This run uses the ASAP7 PDK with modified .lib files. The gates' delay, capacitance and power values were changed, so the results differ from those of the original ASAP7. The other PDK files (.lef, .gds, wire RC) are unchanged.

--- config.mk ---
export PLATFORM = asap7
export DESIGN_NAME = id_ex_stage
export DESIGN_NICKNAME = d
export VERILOG_FILES = /design/src/rtl/id_ex_stage.sv
export SDC_FILE = /design/constraint.sdc
export NUM_CORES = 1
export LEC_CHECK = 0
export ABC_AREA = 1
export BC_NLDM_LIB_FILES = /design/modified/asap7sc7p5t_AO_RVT_FF_nldm_211120.lib /design/modified/asap7sc7p5t_INVBUF_RVT_FF_nldm_220122.lib /design/modified/asap7sc7p5t_OA_RVT_FF_nldm_211120.lib /design/modified/asap7sc7p5t_SIMPLE_RVT_FF_nldm_211120.lib /design/modified/asap7sc7p5t_SEQ_RVT_FF_nldm_220123.lib
export BUFFER_PORTS_ARGS = -buffer_cell BUFx3_ASAP7_75t_R
export CAP_MARGIN = 40
export CORE_ASPECT_RATIO = 1.2
export CORE_UTILIZATION = 30
export CORNER = BC
export DETAILED_ROUTE_END_ITERATION = 10
export SLEW_MARGIN = 5
export SYNTH_ARGS = -nofsm -noshare
export SYNTH_HDL_FRONTEND = slang
export SYNTH_SLANG_ARGS = --single-unit
--- constraint.sdc ---
# times in ps, capacitances in fF
create_clock -name clk_i -period 395 [get_ports clk_i]
set_clock_uncertainty 5 [all_clocks]
set_input_delay 0 -clock clk_i [delete_from_list [all_inputs] [get_ports clk_i]]
set_output_delay 0 -clock clk_i [all_outputs]
set_load 1 [all_outputs]
--- src/rtl/id_ex_stage.sv ---
// ---------------------------------------------------------------------------
// id_ex_stage -- ID/EX pipeline register of the five-stage RISC-V core.
//
// Captures decoded operands and control from ID and presents them to EX. Also
// owns RAW hazard detection (stall_o back to IF/ID), bubble insertion and
// branch flush.
//
// Build option:
//   ID_EX_FORWARD_EN  defined   -> EX operands are resolved from the MEM and
//                                  WB producers; only load-use hazards stall.
//                     undefined -> opA_o/opB_o are the registered read data
//                                  and every EX/MEM RAW hazard stalls.
//
// Ports:
//   clk_i, rst_i               clock (rising edge), async active-high reset
//   valid_i                    ID holds a real instruction
//   pc_i, imm_i                PC and sign-extended immediate
//   rs1addr_i/rs2addr_i/rdaddr_i, use_rs1_i/use_rs2_i  register numbers/use
//   RS1data_i, RS2data_i       register-file read data
//   RegWrite_i..ALUSrc_i, ALUOp_i  decoded control
//   flush_i                    kill the instruction in ID (taken branch)
//   exmem_*_i, memwb_*_i       MEM- and WB-stage producers
//   stall_o                    hold PC and IF/ID this cycle (combinational)
//   valid_o, pc_o, imm_o, *addr_o, control _o   registered copies
//   opA_o, opB_o               EX operands (combinational)
//
// Handshake: valid_i qualifies the ID instruction. stall_o=1 means this
// stage refuses it this cycle: IF/ID must hold the same instruction and a
// bubble (valid_o=0) enters EX. flush_i overrides stall_o and also loads a
// bubble, discarding the ID instruction.
// ---------------------------------------------------------------------------
`ifndef REG_LEN
`define REG_LEN 32
`endif
`ifndef REG_NUM_BITS
`define REG_NUM_BITS 5
`endif

module id_ex_stage (
    input  logic                     clk_i,
    input  logic                     rst_i,
    input  logic                     valid_i,
    input  logic [`REG_LEN-1:0]      pc_i,
    input  logic [`REG_LEN-1:0]      imm_i,
    input  logic [`REG_NUM_BITS-1:0] rs1addr_i,
    input  logic [`REG_NUM_BITS-1:0] rs2addr_i,
    input  logic [`REG_NUM_BITS-1:0] rdaddr_i,
    input  logic                     use_rs1_i,
    input  logic                     use_rs2_i,
    input  logic [`REG_LEN-1:0]      RS1data_i,
    input  logic [`REG_LEN-1:0]      RS2data_i,
    input  logic                     RegWrite_i,
    input  logic                     MemRead_i,
    input  logic                     MemWrite_i,
    input  logic                     MemtoReg_i,
    input  logic                     ALUSrc_i,
    input  logic [3:0]               ALUOp_i,
    input  logic                     flush_i,
    input  logic [`REG_NUM_BITS-1:0] exmem_rd_i,
    input  logic                     exmem_RegWrite_i,
    input  logic [`REG_LEN-1:0]      exmem_data_i,
    input  logic [`REG_NUM_BITS-1:0] memwb_rd_i,
    input  logic                     memwb_RegWrite_i,
    input  logic [`REG_LEN-1:0]      memwb_data_i,
    output logic                     stall_o,
    output logic                     valid_o,
    output logic [`REG_LEN-1:0]      pc_o,
    output logic [`REG_LEN-1:0]      imm_o,
    output logic [`REG_NUM_BITS-1:0] rs1addr_o,
    output logic [`REG_NUM_BITS-1:0] rs2addr_o,
    output logic [`REG_NUM_BITS-1:0] rdaddr_o,
    output logic                     RegWrite_o,
    output logic                     MemRead_o,
    output logic                     MemWrite_o,
    output logic                     MemtoReg_o,
    output logic                     ALUSrc_o,
    output logic [3:0]               ALUOp_o,
    output logic [`REG_LEN-1:0]      opA_o,
    output logic [`REG_LEN-1:0]      opB_o
);

    // Pipeline register state
    logic                     valid_q,    valid_d;
    logic [`REG_LEN-1:0]      pc_q,       pc_d;
    logic [`REG_LEN-1:0]      imm_q,      imm_d;
    logic [`REG_NUM_BITS-1:0] rs1addr_q,  rs1addr_d;
    logic [`REG_NUM_BITS-1:0] rs2addr_q,  rs2addr_d;
    logic [`REG_NUM_BITS-1:0] rdaddr_q,   rdaddr_d;
    logic                     regwrite_q, regwrite_d;
    logic                     memread_q,  memread_d;
    logic                     memwrite_q, memwrite_d;
    logic                     memtoreg_q, memtoreg_d;
    logic                     alusrc_q,   alusrc_d;
    logic [3:0]               aluop_q,    aluop_d;
    logic [`REG_LEN-1:0]      rs1data_q,  rs1data_d;
    logic [`REG_LEN-1:0]      rs2data_q,  rs2data_d;

    logic ex_hit;
    logic hazard_cond;
    logic stall;

    // ID reads the register written by the instruction currently in EX.
    assign ex_hit = valid_i && regwrite_q && (rdaddr_q != '0) &&
                    ((use_rs1_i && (rs1addr_i == rdaddr_q)) ||
                     (use_rs2_i && (rs2addr_i == rdaddr_q)));

`ifdef ID_EX_FORWARD_EN
    // Only a load in EX cannot be forwarded in time: its data appears in MEM.
    assign hazard_cond = ex_hit && memread_q;

    always_comb begin
        opA_o = rs1data_q;
        if (exmem_RegWrite_i && (exmem_rd_i != '0) && (exmem_rd_i == rs1addr_q))
            opA_o = exmem_data_i;
        else if (memwb_RegWrite_i && (memwb_rd_i != '0) && (memwb_rd_i == rs1addr_q))
            opA_o = memwb_data_i;
    end

    always_comb begin
        opB_o = rs2data_q;
        if (exmem_RegWrite_i && (exmem_rd_i != '0) && (exmem_rd_i == rs2addr_q))
            opB_o = exmem_data_i;
        else if (memwb_RegWrite_i && (memwb_rd_i != '0) && (memwb_rd_i == rs2addr_q))
            opB_o = memwb_data_i;
    end
`else
    logic mem_hit;
    logic unused_fwd_inputs;

    // Producer in MEM: its result reaches the register file one cycle later,
    // after which the write-through read is correct.
    assign mem_hit = valid_i && exmem_RegWrite_i && (exmem_rd_i != '0) &&
                     ((use_rs1_i && (rs1addr_i == exmem_rd_i)) ||
                      (use_rs2_i && (rs2addr_i == exmem_rd_i)));

    assign hazard_cond = (ex_hit && valid_q) || mem_hit;

    assign opA_o = rs1data_q;
    assign opB_o = rs2data_q;

    assign unused_fwd_inputs = ^{exmem_data_i, memwb_data_i, memwb_rd_i, memwb_RegWrite_i};
`endif

    // Reset forces stall low so IF/ID never sees a stall from stale inputs.
    assign stall   = hazard_cond && !flush_i && !rst_i;
    assign stall_o = stall;

    always_comb begin
        // Bubble by default: everything zero.
        valid_d    = 1'b0;
        pc_d       = '0;
        imm_d      = '0;
        rs1addr_d  = '0;
        rs2addr_d  = '0;
        rdaddr_d   = '0;
        regwrite_d = 1'b0;
        memread_d  = 1'b0;
        memwrite_d = 1'b0;
        memtoreg_d = 1'b0;
        alusrc_d   = 1'b0;
        aluop_d    = '0;
        rs1data_d  = '0;
        rs2data_d  = '0;
        if (!(flush_i || stall)) begin
            valid_d    = valid_i;
            pc_d       = pc_i;
            imm_d      = imm_i;
            rs1addr_d  = rs1addr_i;
            rs2addr_d  = rs2addr_i;
            rdaddr_d   = rdaddr_i;
            regwrite_d = RegWrite_i && valid_i;
            memread_d  = MemRead_i  && valid_i;
            memwrite_d = MemWrite_i && valid_i;
            memtoreg_d = MemtoReg_i && valid_i;
            alusrc_d   = ALUSrc_i   && valid_i;
            aluop_d    = ALUOp_i & {4{valid_i}};
            rs1data_d  = RS1data_i;
            rs2data_d  = RS2data_i;
        end
    end

    always_ff @(posedge clk_i or posedge rst_i) begin
        if (rst_i) begin
            valid_q    <= 1'b0;
            pc_q       <= '0;
            imm_q      <= '0;
            rs1addr_q  <= '0;
            rs2addr_q  <= '0;
            rdaddr_q   <= '0;
            regwrite_q <= 1'b0;
            memread_q  <= 1'b0;
            memwrite_q <= 1'b0;
            memtoreg_q <= 1'b0;
            alusrc_q   <= 1'b0;
            aluop_q    <= '0;
            rs1data_q  <= '0;
            rs2data_q  <= '0;
        end else begin
            valid_q    <= valid_d;
            pc_q       <= pc_d;
            imm_q      <= imm_d;
            rs1addr_q  <= rs1addr_d;
            rs2addr_q  <= rs2addr_d;
            rdaddr_q   <= rdaddr_d;
            regwrite_q <= regwrite_d;
            memread_q  <= memread_d;
            memwrite_q <= memwrite_d;
            memtoreg_q <= memtoreg_d;
            alusrc_q   <= alusrc_d;
            aluop_q    <= aluop_d;
            rs1data_q  <= rs1data_d;
            rs2data_q  <= rs2data_d;
        end
    end

    assign valid_o    = valid_q;
    assign pc_o       = pc_q;
    assign imm_o      = imm_q;
    assign rs1addr_o  = rs1addr_q;
    assign rs2addr_o  = rs2addr_q;
    assign rdaddr_o   = rdaddr_q;
    assign RegWrite_o = regwrite_q;
    assign MemRead_o  = memread_q;
    assign MemWrite_o = memwrite_q;
    assign MemtoReg_o = memtoreg_q;
    assign ALUSrc_o   = alusrc_q;
    assign ALUOp_o    = aluop_q;

endmodule

--- asap7_excerpts/config.mk ---
# Some lines of asap7/config.mk
# A value set with ?= is a default, which the design's own settings replace.
export DONT_USE_CELLS          = *x1p*_ASAP7* *xp*_ASAP7*
export DONT_USE_CELLS          += SDF* ICG*
export MIN_ROUTING_LAYER       ?= M2
export MIN_CLK_ROUTING_LAYER   ?= M4
export MAX_ROUTING_LAYER       ?= M7
--- asap7_excerpts/tech.lef ---
# Some lines of asap7/lef/asap7_tech_1x_201209.lef
LAYER M1
  TYPE ROUTING ;
  DIRECTION VERTICAL ;
  PITCH 0.036 ;
  WIDTH 0.018 ;
END M1
LAYER M2
  TYPE ROUTING ;
  DIRECTION HORIZONTAL ;
  WIDTH 0.018 ;
  PITCH 0.045 0.036 ;
END M2
LAYER M3
  TYPE ROUTING ;
  DIRECTION VERTICAL ;
  PITCH 0.036 ;
  WIDTH 0.018 ;
END M3
LAYER M4
  TYPE ROUTING ;
  DIRECTION HORIZONTAL ;
  PITCH 0.048 ;
  WIDTH 0.024 ;
END M4
LAYER M5
  TYPE ROUTING ;
  DIRECTION VERTICAL ;
  PITCH 0.048 ;
  WIDTH 0.024 ;
END M5
LAYER M6
  TYPE ROUTING ;
  DIRECTION HORIZONTAL ;
  PITCH 0.064 ;
  WIDTH 0.032 ;
END M6
LAYER M7
  TYPE ROUTING ;
  DIRECTION VERTICAL ;
  PITCH 0.064 ;
  WIDTH 0.032 ;
  TYPE ROUTING ;
  DIRECTION VERTICAL ;
END M7
# Some lines of asap7/lef/asap7sc7p5t_28_R_1x_220121a.lef
SITE asap7sc7p5t
  CLASS CORE ;
  SIZE 0.054 BY 0.270 ;
END asap7sc7p5t
--- asap7_excerpts/setRC.tcl ---
# Some lines of asap7/setRC.tcl
# Resistance in kohm and capacitance in fF, per um of wire. Final timing uses extracted values instead.
set_layer_rc -layer M2 -resistance 4.62311E-02 -capacitance 1.84542E-01
set_layer_rc -layer M3 -resistance 3.63251E-02 -capacitance 1.53955E-01
set_layer_rc -layer M4 -resistance 2.03083E-02 -capacitance 1.89434E-01
set_layer_rc -layer M5 -resistance 1.93005E-02 -capacitance 1.71593E-01
set_layer_rc -layer M6 -resistance 1.18619E-02 -capacitance 1.76146E-01
set_layer_rc -layer M7 -resistance 1.25311E-02 -capacitance 1.47030E-01
set_wire_rc -signal -resistance 3.23151E-02 -capacitance 1.73323E-01
set_wire_rc -clock -resistance 5.13971E-02 -capacitance 1.44549E-01
--- asap7_excerpts/modified/cells.lib ---
/* modified .lib (not the original values) */
/* An excerpt, not the whole library; the values are the modified ones that the flow read. It holds,
   for a selection of cell families, the type with the most total area after synthesis of run 1. It
   also covers part of the worst setup path after synthesis of run 1. Some of that path's arcs have
   their delay table, with only the index points near the path's slews and loads. Further tables are
   examples, with their first few index points only. Units and nominal conditions, the same in each
   file, are given once. Everything else is left out. */
/* /design/modified/asap7sc7p5t_AO_RVT_FF_nldm_211120.lib (modified) */
library (asap7sc7p5t_AO_RVT_FF_nldm_211120) {
  delay_model : table_lookup;
  capacitive_load_unit (1,ff);
  leakage_power_unit : "1pW";
  time_unit : "1ps";
  voltage_unit : "1V";
  nom_voltage : 0.77;
  lu_table_template (delay_template_7x7_x1) {
    variable_1 : input_net_transition;
    variable_2 : total_output_net_capacitance;
  }
  cell (AO21x1_ASAP7_75t_R) {
    area : 0.08748;
    leakage_power () {
      value : 60.6912;
    }
    pin (Y) {
      direction : output;
      function : "(A1 * A2) + (B)";
      timing () {
        related_pin : "A1";
        timing_sense : positive_unate;
        timing_type : combinational;
        cell_rise (delay_template_7x7_x1) {
          index_1 ("5, 10");
          index_2 ("0.72, 1.44");
          values ( \
            "15.9972, 18.9483", \
            "17.1362, 20.0922" \
          );
        }
      }
    }
    pin (A1) {
      direction : input;
      capacitance : 0.688209;
    }
    pin (A2) {
      direction : input;
      capacitance : 0.703932;
    }
    pin (B) {
      direction : input;
      capacitance : 0.704254;
    }
  }
}
/* /design/modified/asap7sc7p5t_INVBUF_RVT_FF_nldm_220122.lib (modified) */
library (asap7sc7p5t_INVBUF_RVT_FF_nldm_211120) {
  lu_table_template (delay_template_7x7_x1) {
    variable_1 : input_net_transition;
    variable_2 : total_output_net_capacitance;
  }
  power_lut_template (power_template_7x7_x1) {
    variable_1 : input_transition_time;
    variable_2 : total_output_net_capacitance;
  }
  cell (BUFx12f_ASAP7_75t_R) {
    area : 0.26244;
    leakage_power () {
      value : 287.023;
    }
    pin (Y) {
      direction : output;
      function : "A";
      timing () {
        related_pin : "A";
        timing_sense : positive_unate;
        timing_type : combinational;
        cell_fall (delay_template_7x7_x1) {
          index_1 ("10, 20");
          index_2 ("11.52, 23.04");
          values ( \
            "20.1279, 23.9162", \
            "24.0281, 27.8388" \
          );
        }
      }
    }
    pin (A) {
      direction : input;
      capacitance : 2.21149;
    }
  }
  cell (INVx1_ASAP7_75t_R) {
    area : 0.04374;
    leakage_power () {
      value : 24.7883;
    }
    pin (Y) {
      direction : output;
      function : "!A";
      timing () {
        related_pin : "A";
        timing_sense : negative_unate;
        timing_type : combinational;
        cell_rise (delay_template_7x7_x1) {
          index_1 ("5, 10, 20");
          index_2 ("0.72, 1.44, 2.88");
          values ( \
            "3.86104, 5.32916, 8.20395", \
            "4.9598, 6.57931, 9.44115", \
            "6.51475, 8.66595, 12.0557" \
          );
        }
      }
      internal_power () {
        related_pin : "A";
        rise_power (power_template_7x7_x1) {
          index_1 ("5, 10");
          index_2 ("0.72, 1.44, 2.88");
          values ( \
            "0.204509, 0.210626, 0.215644", \
            "0.196907, 0.200589, 0.204314" \
          );
        }
      }
    }
    pin (A) {
      direction : input;
      capacitance : 0.765762;
    }
  }
}
/* /design/modified/asap7sc7p5t_SIMPLE_RVT_FF_nldm_211120.lib (modified) */
library (asap7sc7p5t_SIMPLE_RVT_FF_nldm_250407) {
  lu_table_template (delay_template_7x7) {
    variable_1 : input_net_transition;
    variable_2 : total_output_net_capacitance;
  }
  power_lut_template (power_template_7x7) {
    variable_1 : input_transition_time;
    variable_2 : total_output_net_capacitance;
  }
  cell (AND3x1_ASAP7_75t_R) {
    area : 0.08748;
    cell_leakage_power : 32.2411;
    leakage_power () {
      value : 32.2411;
    }
    pin (Y) {
      direction : output;
      function : "(A * B * C)";
      timing () {
        related_pin : "B";
        timing_sense : positive_unate;
        timing_type : combinational;
        cell_rise (delay_template_7x7) {
          index_1 ("5, 10, 20");
          index_2 ("0.72, 1.44");
          values ( \
            "17.6111, 20.3458", \
            "18.6045, 21.3314", \
            "20.5583, 23.3002" \
          );
        }
      }
    }
    pin (A) {
      direction : input;
      capacitance : 0.633722;
    }
    pin (B) {
      direction : input;
      capacitance : 0.594074;
    }
    pin (C) {
      direction : input;
      capacitance : 0.626054;
    }
  }
  cell (NAND2x1_ASAP7_75t_R) {
    area : 0.08748;
    cell_leakage_power : 61.3392;
    leakage_power () {
      value : 61.3392;
    }
    pin (Y) {
      direction : output;
      function : "(!A) + (!B)";
      timing () {
        related_pin : "A";
        timing_sense : negative_unate;
        timing_type : combinational;
        cell_rise (delay_template_7x7) {
          index_1 ("5, 10");
          index_2 ("0.72, 1.44, 2.88");
          values ( \
            "7.83249, 9.85477, 13.7858", \
            "9.48792, 11.5223, 15.4801" \
          );
        }
      }
    }
    pin (A) {
      direction : input;
      capacitance : 0.938713;
    }
    pin (B) {
      direction : input;
      capacitance : 0.940078;
    }
  }
  cell (NOR2x1_ASAP7_75t_R) {
    area : 0.08748;
    pin (Y) {
      direction : output;
      function : "(!A * !B)";
      timing () {
        related_pin : "B";
        timing_sense : negative_unate;
        timing_type : combinational;
        cell_fall (delay_template_7x7) {
          index_1 ("5, 10, 20");
          index_2 ("0.72, 1.44, 2.88");
          values ( \
            "4.38109, 5.76686, 8.40636", \
            "5.39124, 6.89496, 9.56019", \
            "6.69582, 8.68414, 11.8638" \
          );
        }
      }
    }
    pin (A) {
      direction : input;
      capacitance : 0.849763;
    }
    pin (B) {
      direction : input;
      capacitance : 0.861268;
    }
  }
  cell (NOR3x1_ASAP7_75t_R) {
    area : 0.16038;
    cell_leakage_power : 45.0926;
    leakage_power () {
      value : 45.0926;
    }
    pin (Y) {
      direction : output;
      function : "(!A * !B * !C)";
      internal_power () {
        related_pin : "C";
        rise_power (power_template_7x7) {
          index_1 ("5, 10, 20");
          index_2 ("0.72, 1.44");
          values ( \
            "1.93297, 1.93914", \
            "1.91829, 1.92575", \
            "1.90704, 1.91251" \
          );
        }
      }
    }
    pin (A) {
      direction : input;
      capacitance : 1.11948;
    }
    pin (B) {
      direction : input;
      capacitance : 1.08926;
    }
    pin (C) {
      direction : input;
      capacitance : 1.05862;
    }
  }
  cell (OR3x1_ASAP7_75t_R) {
    area : 0.08748;
    cell_leakage_power : 42.956;
    leakage_power () {
      value : 42.956;
    }
    pin (Y) {
      direction : output;
      function : "(A) + (B) + (C)";
      timing () {
        related_pin : "A";
        timing_sense : positive_unate;
        timing_type : combinational;
        cell_rise (delay_template_7x7) {
          index_1 ("5, 10, 20");
          index_2 ("0.72, 1.44");
          values ( \
            "10.7844, 13.0314", \
            "12.3036, 14.5534", \
            "14.3787, 16.6609" \
          );
        }
      }
    }
    pin (A) {
      direction : input;
      capacitance : 0.627547;
    }
    pin (B) {
      direction : input;
      capacitance : 0.58866;
    }
    pin (C) {
      direction : input;
      capacitance : 0.620417;
    }
  }
  cell (TIEHIx1_ASAP7_75t_R) {
    area : 0.04374;
    cell_leakage_power : 0.475665;
    leakage_power () {
      value : 0.475665;
    }
    pin (H) {
      direction : output;
      function : "1";
    }
  }
  cell (XOR2x2_ASAP7_75t_R) {
    area : 0.16038;
    cell_leakage_power : 82.0144;
    leakage_power () {
      value : 82.0144;
    }
    pin (Y) {
      direction : output;
      function : "(A * !B) + (!A * B)";
      timing () {
        related_pin : "A";
        timing_sense : non_unate;
        timing_type : combinational;
        cell_rise (delay_template_7x7) {
          index_1 ("5, 10, 20");
          index_2 ("1.44, 2.88, 5.76");
          values ( \
            "16.899, 18.7903, 22.0099", \
            "17.9725, 19.8668, 23.0857", \
            "19.8394, 21.7353, 24.9562" \
          );
        }
      }
    }
    pin (A) {
      direction : input;
      capacitance : 0.906202;
    }
    pin (B) {
      direction : input;
      capacitance : 0.984383;
    }
  }
}
/* /design/modified/asap7sc7p5t_SEQ_RVT_FF_nldm_220123.lib (modified) */
library (asap7sc7p5t_SEQ_RVT_FF_nldm_220123) {
  lu_table_template (delay_template_7x7) {
    variable_1 : input_net_transition;
    variable_2 : total_output_net_capacitance;
  }
  power_lut_template (passive_power_template_7x1) {
    variable_1 : input_transition_time;
  }
  cell (DFFASRHQNx1_ASAP7_75t_R) {
    area : 0.37908;
    leakage_power () {
      value : 186.858;
    }
    pin (QN) {
      direction : output;
      function : "IQN";
      timing () {
        related_pin : "CLK";
        timing_sense : non_unate;
        timing_type : rising_edge;
        cell_rise (delay_template_7x7) {
          index_1 ("5, 10");
          index_2 ("0.72, 1.44, 2.88, 5.76");
          values ( \
            "33.2495, 36.4282, 41.6749, 50.3851", \
            "34.6131, 37.8009, 43.0501, 51.7585" \
          );
        }
      }
    }
    pin (CLK) {
      direction : input;
      capacitance : 0.548436;
      internal_power () {
        when : "(!D * !RESETN * !SETN * !QN)";
        rise_power (passive_power_template_7x1) {
          index_1 ("5, 10");
          values ( \
            "0.44154, 0.435151" \
          );
        }
      }
    }
    pin (D) {
      direction : input;
      capacitance : 0.679538;
    }
    pin (RESETN) {
      direction : input;
      capacitance : 0.875171;
    }
    pin (SETN) {
      direction : input;
      capacitance : 1.26926;
    }
    ff (IQN,IQNN) {
      clear : "!SETN";
      clocked_on : "CLK";
      next_state : "!D";
      preset : "!RESETN";
    }
  }
}
(results with the modified .lib)
# --- The excerpt's cells in the synthesized netlist of run 1 ---
synth_cells_by_type:
  columns: ["cell_type", "n", "area_um2"]
  rows:
  - ["DFFASRHQNx1", 153, 57.999]
  - ["NOR3x1", 103, 16.519]
  - ["INVx1", 301, 13.166]
  - ["XOR2x2", 13, 2.085]
  - ["BUFx12f", 7, 1.837]
  - ["NAND2x1", 21, 1.837]
  - ["NOR2x1", 14, 1.225]
  - ["AND3x1", 1, 0.087]
  - ["AO21x1", 1, 0.087]
  - ["OR3x1", 1, 0.087]
  - ["TIEHIx1", 1, 0.044]
  - ["other types (6)", 89, 19.144]
  - ["total", 705, 114.118]

# --- Cell delays on the worst setup path before layout of run 1 ---
# OpenSTA, ideal clock, no wires.
synth_launch:
  kind: "register to register"
  launch_clock_arrival_ps: 0.0
synth_path_arcs:
  columns: ["cell_type", "arc", "edges", "in_slew_ps", "fanout", "load_cap_fF", "cell_delay_ps", "out_arrival_ps"]
  rows:
  - ["DFFASRHQNx1", "CLK->QN", "rise->rise", 0.0, 3, 2.44, 38.7, 38.7]
  - ["INVx1", "A->Y", "rise->fall", 22.2, 2, 1.85, 8.8, 47.5]
  - ["NOR2x1", "A->Y", "fall->rise", 10.7, 1, 0.59, 6.0, 53.5]
  - ["AND3x1", "B->Y", "rise->rise", 6.5, 1, 0.86, 18.4, 71.9]
  - ["NOR2x1", "B->Y", "rise->fall", 10.7, 1, 0.77, 5.6, 77.5]
  - ["INVx1", "A->Y", "fall->rise", 6.6, 1, 0.82, 4.4, 81.9]
  - ["NOR2x1", "A->Y", "rise->fall", 5.4, 1, 0.85, 5.6, 87.6]
  - ["NOR2x1", "A->Y", "fall->rise", 6.5, 1, 0.86, 5.8, 93.3]
  - ["NOR2x1", "B->Y", "rise->fall", 6.9, 1, 1.13, 5.6, 98.9]
  - ["BUFx6f", "A->Y", "fall->fall", 7.6, 10, 7.41, 19.3, 118.2]
  - ["BUFx12f", "A->Y", "fall->fall", 12.5, 10, 17.71, 23.1, 141.4]
  - ["BUFx12f", "A->Y", "fall->fall", 16.1, 10, 21.40, 25.8, 167.2]
  - ["NOR3x1", "A->Y", "fall->rise", 18.6, 1, 0.68, 7.0, 174.1]
synth_path_end:
  t_arrival_ps: 174.1
  required_ps: 376.2
  slack_ps: 202.1

(results with the modified .lib)
==> results.md, run 1 <==
- Crit Path Max Fanout: 30
- Commonest cells in the synthesized netlist: INVx1 (301), DFFASRHQNx1 (153), NOR3x1 (103), NOR3x2 (54), NAND2x1 (21)
- Clock Latency Late Sink: ~84 ps
- Final WS setup: about 64 ps
- Antenna diode count: 0
- Startpoint class of the critical path: flip-flop
- Area post-placement: 152 um^2
- DR DRC count: 0
- Largest net degree at the start of global routing: 66
- Crit Path Category: reg2out
- Post-synth top flop: DFFASRHQNx1
- Period utilization: 0.837
- Fin crit period: 331 ps
- Worst Path Arrival: 326 ps
- Setup-failing EPs final: 0
- Die Area: 463 um^2
- Wire per inst: 1.60 um
- Violations in the final reports: negative hold slack
- CTS tree: done
- Min-Delay Path Class: in2reg
- WL final: 3110 um
- Num Clock Sinks: 153
- Rows: 78
- Setup TNS: 0 ps
- Register cell area after layout: 58.0 um^2
- Worst VDD drop: 2.55 mV
- Die height: 23.4 um
- Pwr Density: between 7000 and 8000 nW/um^2
- Proportion of layout cells with a drive suffix above 1: 0.581
- Remaining antenna violation count: 0
- # Max-Cap Violations: 0
- Pre-CTS setup slack: 146 ps
- Share of the synthesized area in the top cell type: 0.508
- Hold slack: -69.4 ps
- Worst slew pin tran: 266 ps
- Detailed-route via count: 9716
- Number of buffers created by CTS: 17
- Starting DRT DRC Count: 110
- Worst slew margin: 0.168
- First-pass GRT wire length: 4370 um
- Status: finished, violations left
- H-Tree Depth: 4
- Sequential-to-total area share from yosys stat: 0.508
- Clock-pin slew on the worst setup and hold paths: between 15 and 20 ps
- Top-count cell post-synth: INVx1
- Largest area contributor in the netlist: DFFASRHQNx1
- Post-Syn Area: 114 um^2
- Die W: slightly below 20 um
- CORE AREA: 374 um^2
- Max Freq: 3.02 GHz
- Top-level I/O count: just under 400
- Leak Pwr: between 0.06 and 0.07 uW
- Synth warn: 1
- PortBufs: 317
- Final #Nets: 2003
- FILL cells: 1628
- Max Root-Sink Buffers: 2
- Area Growth Syn to Fin: 75.4%
- Initial Utilization: 0.305
- Final Max Tran Viols: 0
- Root Driver: BUFx4
- Required time worst endpoint: ~390 ps
- Hpwl dp: 1990 um
- Drt pass-1 iters: 4
- Post-route cell area: 200 um^2
- Synth area leaders: DFFASRHQNx1 (51%), NOR3x1 (14%), NOR3x2 (14%), INVx1 (12%), XOR2x2 (1.8%)
- Critical Path End Type: output pin
- Gate Count Post-Synth: around 700
- Synth cell types: 17
- GP Congestion: 0.547
- Yosys reg bits: 153
- RSZ-0062 raised after global routing: no
- Hold Vio Cnt, Final: 153
- Post-synth ARST share: 1.00
- Multi-input logic area: 38.9 um^2
- DR vias/cell: around 5
- Vias in the first global route: 8489
- Total gr overflow: 0
- Overall routing resource usage: 0.0763
- Synth Area per Inst: 0.162 um^2
layout by cell type (no fill, tap or decap):
cell type | Yosys | routed
BUFx2 | 18 | 596
BUFx3 | 8 | 318
INVx1 | 301 | 300
DFFASRHQNx1 | 153 | 153
TIEHIx1 | 1 | 153
NOR3x1 | 103 | 103
NOR3x2 | 54 | 54
NAND2x1 | 21 | 21
BUFx10 | 0 | 16
NOR2x1 | 14 | 13
XOR2x2 | 13 | 13
BUFx6f | 1 | 11
XNOR2x2 | 7 | 7
INVx5 | 0 | 6
INVx4 | 0 | 3
BUFx16f | 0 | 3
INVx3 | 0 | 2
INVx6 | 0 | 2
OR3x1 | 1 | 1
AND3x1 | 1 | 1
AO21x1 | 1 | 1
NOR2x2 | 0 | 1
BUFx4 | 0 | 1
CKINVDCx6p67 | 0 | 1
BUFx8 | 0 | 1
layer usage:
| metal | up-vias | global-route usage | wire, um |
|---|---|---|---|
| M7 | - | 0 | 0 |
| M6 | 0 | 0 | 0 |
| M5 | 0 | 0.0319 | 137 |
| M4 | 147 | 0.0502 | 442 |
| M3 | 606 | 0.149 | 1550 |
| M2 | 5086 | 0.146 | 975 |
| M1 | 3877 | - | - |
final cells by class:
| type | instances | share of cell area |
|---|---|---|
| inverters | 301 | 0.0659 |
| clock inverters | 13 | 0.00765 |
| clock buffers | 18 | 0.0176 |
| tie cells | 153 | 0.0334 |
| multi-input cells | 215 | 0.194 |
| flip-flops and latches | 153 | 0.290 |
| repair buffers | 928 | 0.369 |
| well taps | 156 | 0.0227 |
kinds of logic (layout without fill, tap and decap cells):
| family | after synthesis | after routing | share of synthesized area |
|---|---|---|---|
| buffers and inverters | 336 | 1260 | 0.151 |
| AND/OR/NAND/NOR | 194 | 194 | 0.311 |
| flip-flops | 153 | 153 | 0.508 |
| XOR/XNOR | 20 | 20 | 0.0281 |
| other | 1 | 153 | 0.000383 |
| AO/OA/AOI/OAI | 1 | 1 | 0.000767 |
power by group:
| group | switching [uW] | internal [uW] | leakage, uW | total [uW] |
|---|---|---|---|---|
| combinational | 154 | 265 | 0.0487 | 419 |
| sequential | 11.4 | 573 | 0.0165 | 584 |
| clock | 280 | 281 | 0.00263 | 561 |
| total | 445 | 1120 | 0.0678 | 1560 |
what timing repair did:
action                                 in CTS  in global routing
resized for setup                           0                  0
setup buffers                               0                  0
hold buffers                              272                324
endpoints found under the hold margin     210                210
metrics by stage:
stage                     power [uW]  instances   util  hold WS [ps]
after floorplan                  771        857      -         -4.43
after global placement           883       1307  0.403          10.7
after detailed placement         887       1310  0.405          10.8
after CTS                       1500       1613  0.472         -76.4
after global routing            1610       1937  0.535         -75.0
final                           1560       1937  0.535         -69.4
sequential cells by signal, indices dropped and copies added (netlist names):
name        flops
imm_o          32
opA_o          32
opB_o          32
pc_o           32
rdaddr_o        5
rs1addr_o       5
rs2addr_o       5
ALUOp_o         4
ALUSrc_o        1
MemRead_o       1
MemWrite_o      1
MemtoReg_o      1
RegWrite_o      1
valid_o         1
final timing paths:
path | start | end | slack [ps] | cells after the start
max | rdaddr_o[4]$_DFF_PP0_ | stall_o | 64 | 11
min | ALUOp_i[1] | ALUOp_o[1]$_DFF_PP0_ | -69 | 3
max reg2reg | rdaddr_o[4]$_DFF_PP0_ | pc_o[18]$_DFF_PP0_ | 120 | 12
min reg2reg | rdaddr_o[3]$_DFF_PP0_ | rs1addr_o[0]$_DFF_PP0_ | 92 | 7
max in group asynchronous | rst_i | opA_o[21]$_DFF_PP0_ | 236 | 8
min in group asynchronous | rst_i | rdaddr_o[3]$_DFF_PP0_ | 19 | 6
critical path, stage by stage (launching register included):
cell	delay [ps]
DFFASRHQNx1	46
INVx1	9
NOR2x1	6
AND3x1	18
NOR2x1	6
INVx1	5
NOR2x1	6
NOR2x1	8
NOR2x2	21
BUFx16f	39
BUFx6f	38
BUFx3	27
Power figures use the tool's default switching activity.
==> run 2, diff against run 1 <==
==> constraint.sdc (replaced) <==
# times in ps, capacitances in fF
create_clock -name clk_i -period 273 [get_ports clk_i]
set_clock_uncertainty 5 [all_clocks]
set_input_delay 0 -clock clk_i [delete_from_list [all_inputs] [get_ports clk_i]]
set_output_delay 0 -clock clk_i [all_outputs]
set_load 1 [all_outputs]
(results with the modified .lib)
==> run 2 against run 1 <==
- the run still ends with negative hold slack unresolved
- final cell count grew 0.93%
- clock power grew 49%
- combinational power grew 44%
- critical path type unchanged
- first-iteration DRC count grew 3.6%
- total power grew 46%
- non-clock buffer count grew 15
==> results.md, run 2 (synthesis gave the netlist of run 1 again) <==
- DR vias/cell: 4.97
- WL final: 3180 um
- Number of buffers created by CTS: 17
- Clock-pin slew on the worst setup and hold paths: 18 ps
- H-Tree Depth: 4
- Hold Vio Cnt, Final: 153
- Detailed-route via count: 9723
- M4 global-route usage: 0.0510
- Crit Path Category: reg2out
- Max incr delay on CP: slightly below 50 ps
- Startpoint class of the critical path: flip-flop
- # Max-Cap Violations: 0
- Antenna diode count: 0
- CTS resizes: 0
- Largest net degree at the start of global routing: 58
- Vias in the first global route: 8513
- Crit Path Max Fanout: 11
- Worst VDD drop: 4.39 mV
- CORE AREA: about 370 um^2
- Post-CTS setup buffer count: 0
- CP most frequent cell: NOR2x1
- Root Driver: BUFx4
- Leak Pwr: 0.0686 uW
- Critical path, cell by cell: XOR2x2 -> NAND2x1 -> NOR3x1 -> NOR2x1 -> NOR2x1 -> NOR2x1 -> NOR2x2 -> BUFx3
- Die Area: 463 um^2
- Rows: 78
- GP Congestion: 0.553
- Hpwl dp: 2000 um
- Final Max Tran Viols: 0
- Area Growth Syn to Fin: 77.3%
- Min-Delay Path Class: in2reg
- Clock Latency Late Sink: 81 ps
- Setup TNS: 0 ps
- FILL cells: between 1500 and 2000
- Required time worst endpoint: around 270 ps
- Worst slew margin: 0.497
- Status: finished, violations left
- Most frequent cells in the layout: BUFx2 (601), BUFx3 (326), INVx1 (300)
- Leading cell type in the layout, fill and taps excluded: BUFx2
- Die W: 19.8 um
- Fin crit period: 249 ps
- Critical Path End Type: output pin
- Hold slack: -69.4 ps
- Total gr overflow: 0
- Top-level I/O count: a little under 400
- RSZ-0062 raised after global routing: no
- First-pass GRT wire length: around 4400 um
- M2 Track Usage GR: 0.149
- Register cell area after layout: 58.0 um^2
- Drt pass-1 iters: 3
- Violations in the final reports: negative hold slack
- Wire per inst: 1.63 um
- Overall routing resource usage: 0.0780
- Die height: 23.4 um
- Pwr Density: 11300 nW/um^2
- Worst Path Arrival: 244 ps
- Gr busiest metal: M3
- Final #Nets: 2020
- Setup-failing EPs final: 0
- Num Clock Sinks: 153
- Initial Utilization: 0.305
- Multi-input logic area: 39.0 um^2
- Remaining antenna violation count: 0
- Total power draw: 2280 uW
- Slowest stage cell, crit path: DFFASRHQNx1
- Max Freq: 4.01 GHz
- PortBufs: about 320
- CTS tree: done
- Period utilization: 0.913
- Max Root-Sink Buffers: 2
- Proportion of layout cells with a drive suffix above 1: 0.584
- DR DRC count: 0
- M3 usage: 0.153
- Starting DRT DRC Count: 114
- Worst slew pin tran: 161 ps
==> run 2: power breakdown <==
| group | total, uW | switching (uW) | internal (uW) |
|---|---|---|---|
| clock | 836 | 422 | 414 |
| combinational | 602 | 223 | 379 |
| sequential | 845 | 16.4 | 829 |
| total | 2280 | 662 | 1620 |
==> run 2: critical path, delay by kind of cell (launching register included) <==
kind                      cells  cell delay (ps)
xor gates and xnor gates      1               18
buffers and inverters         1               28
DFF                           1               49
and+or+nand+nor               6               63
==> run 2: timing repair <==
item,CTS,global route
hold endpoints to repair,306,153
hold buffers,273,328
setup endpoints to repair,1,0
==> run 2: worst paths after layout <==
kind                                             from                     end  slack (ps)  cells after the start
worst min-delay path                       ALUOp_i[2]    ALUOp_o[2]$_DFF_PP0_         -69                      3
max in group asynchronous                       rst_i      opA_o[8]$_DFF_PP0_         100                      9
min in group asynchronous                       rst_i     imm_o[27]$_DFF_PP0_           8                      7
worst min register to register  rdaddr_o[1]$_DFF_PP0_  rs2addr_o[4]$_DFF_PP0_          93                      8
worst max-delay path            rdaddr_o[3]$_DFF_PP0_                 stall_o          24                      8
worst max register to register  rdaddr_o[3]$_DFF_PP0_     imm_o[23]$_DFF_PP0_          26                     10
==> run 2: final cells by class <==
class	instances	share of cell area
tie cells	153	0.0331
multi-input cells	217	0.193
well taps	156	0.0225
inverters	301	0.0652
clock inverters	14	0.0113
flip-flops and latches	153	0.287
clock buffers	18	0.0174
repair buffers	943	0.371
==> run 2: stage by stage <==
step           setup slack [ps]  utilization  hold WS (ps)  cells  area (um^2)
2_1_floorplan              32.9            -         -4.43    857          121
3_3_place_gp               45.8        0.406          10.6   1319          152
3_5_place_dp               44.5        0.407          10.8   1320          152
4_1_cts                    8.56        0.476         -76.5   1626          178
5_1_grt                    3.53        0.541         -74.3   1955          202
6_report                   23.7        0.541         -69.4   1955          202
==> run 2: metal layers <==
layer  vias to the layer above  routed length (um)  part of all wire
M3                         602                1600              0.50
M7                           -                   0                 0
M6                           0                   0                 0
M5                           0                 133             0.042
M1                        3913                   -                 -
M4                         137                 446              0.14
M2                        5071                1000              0.32
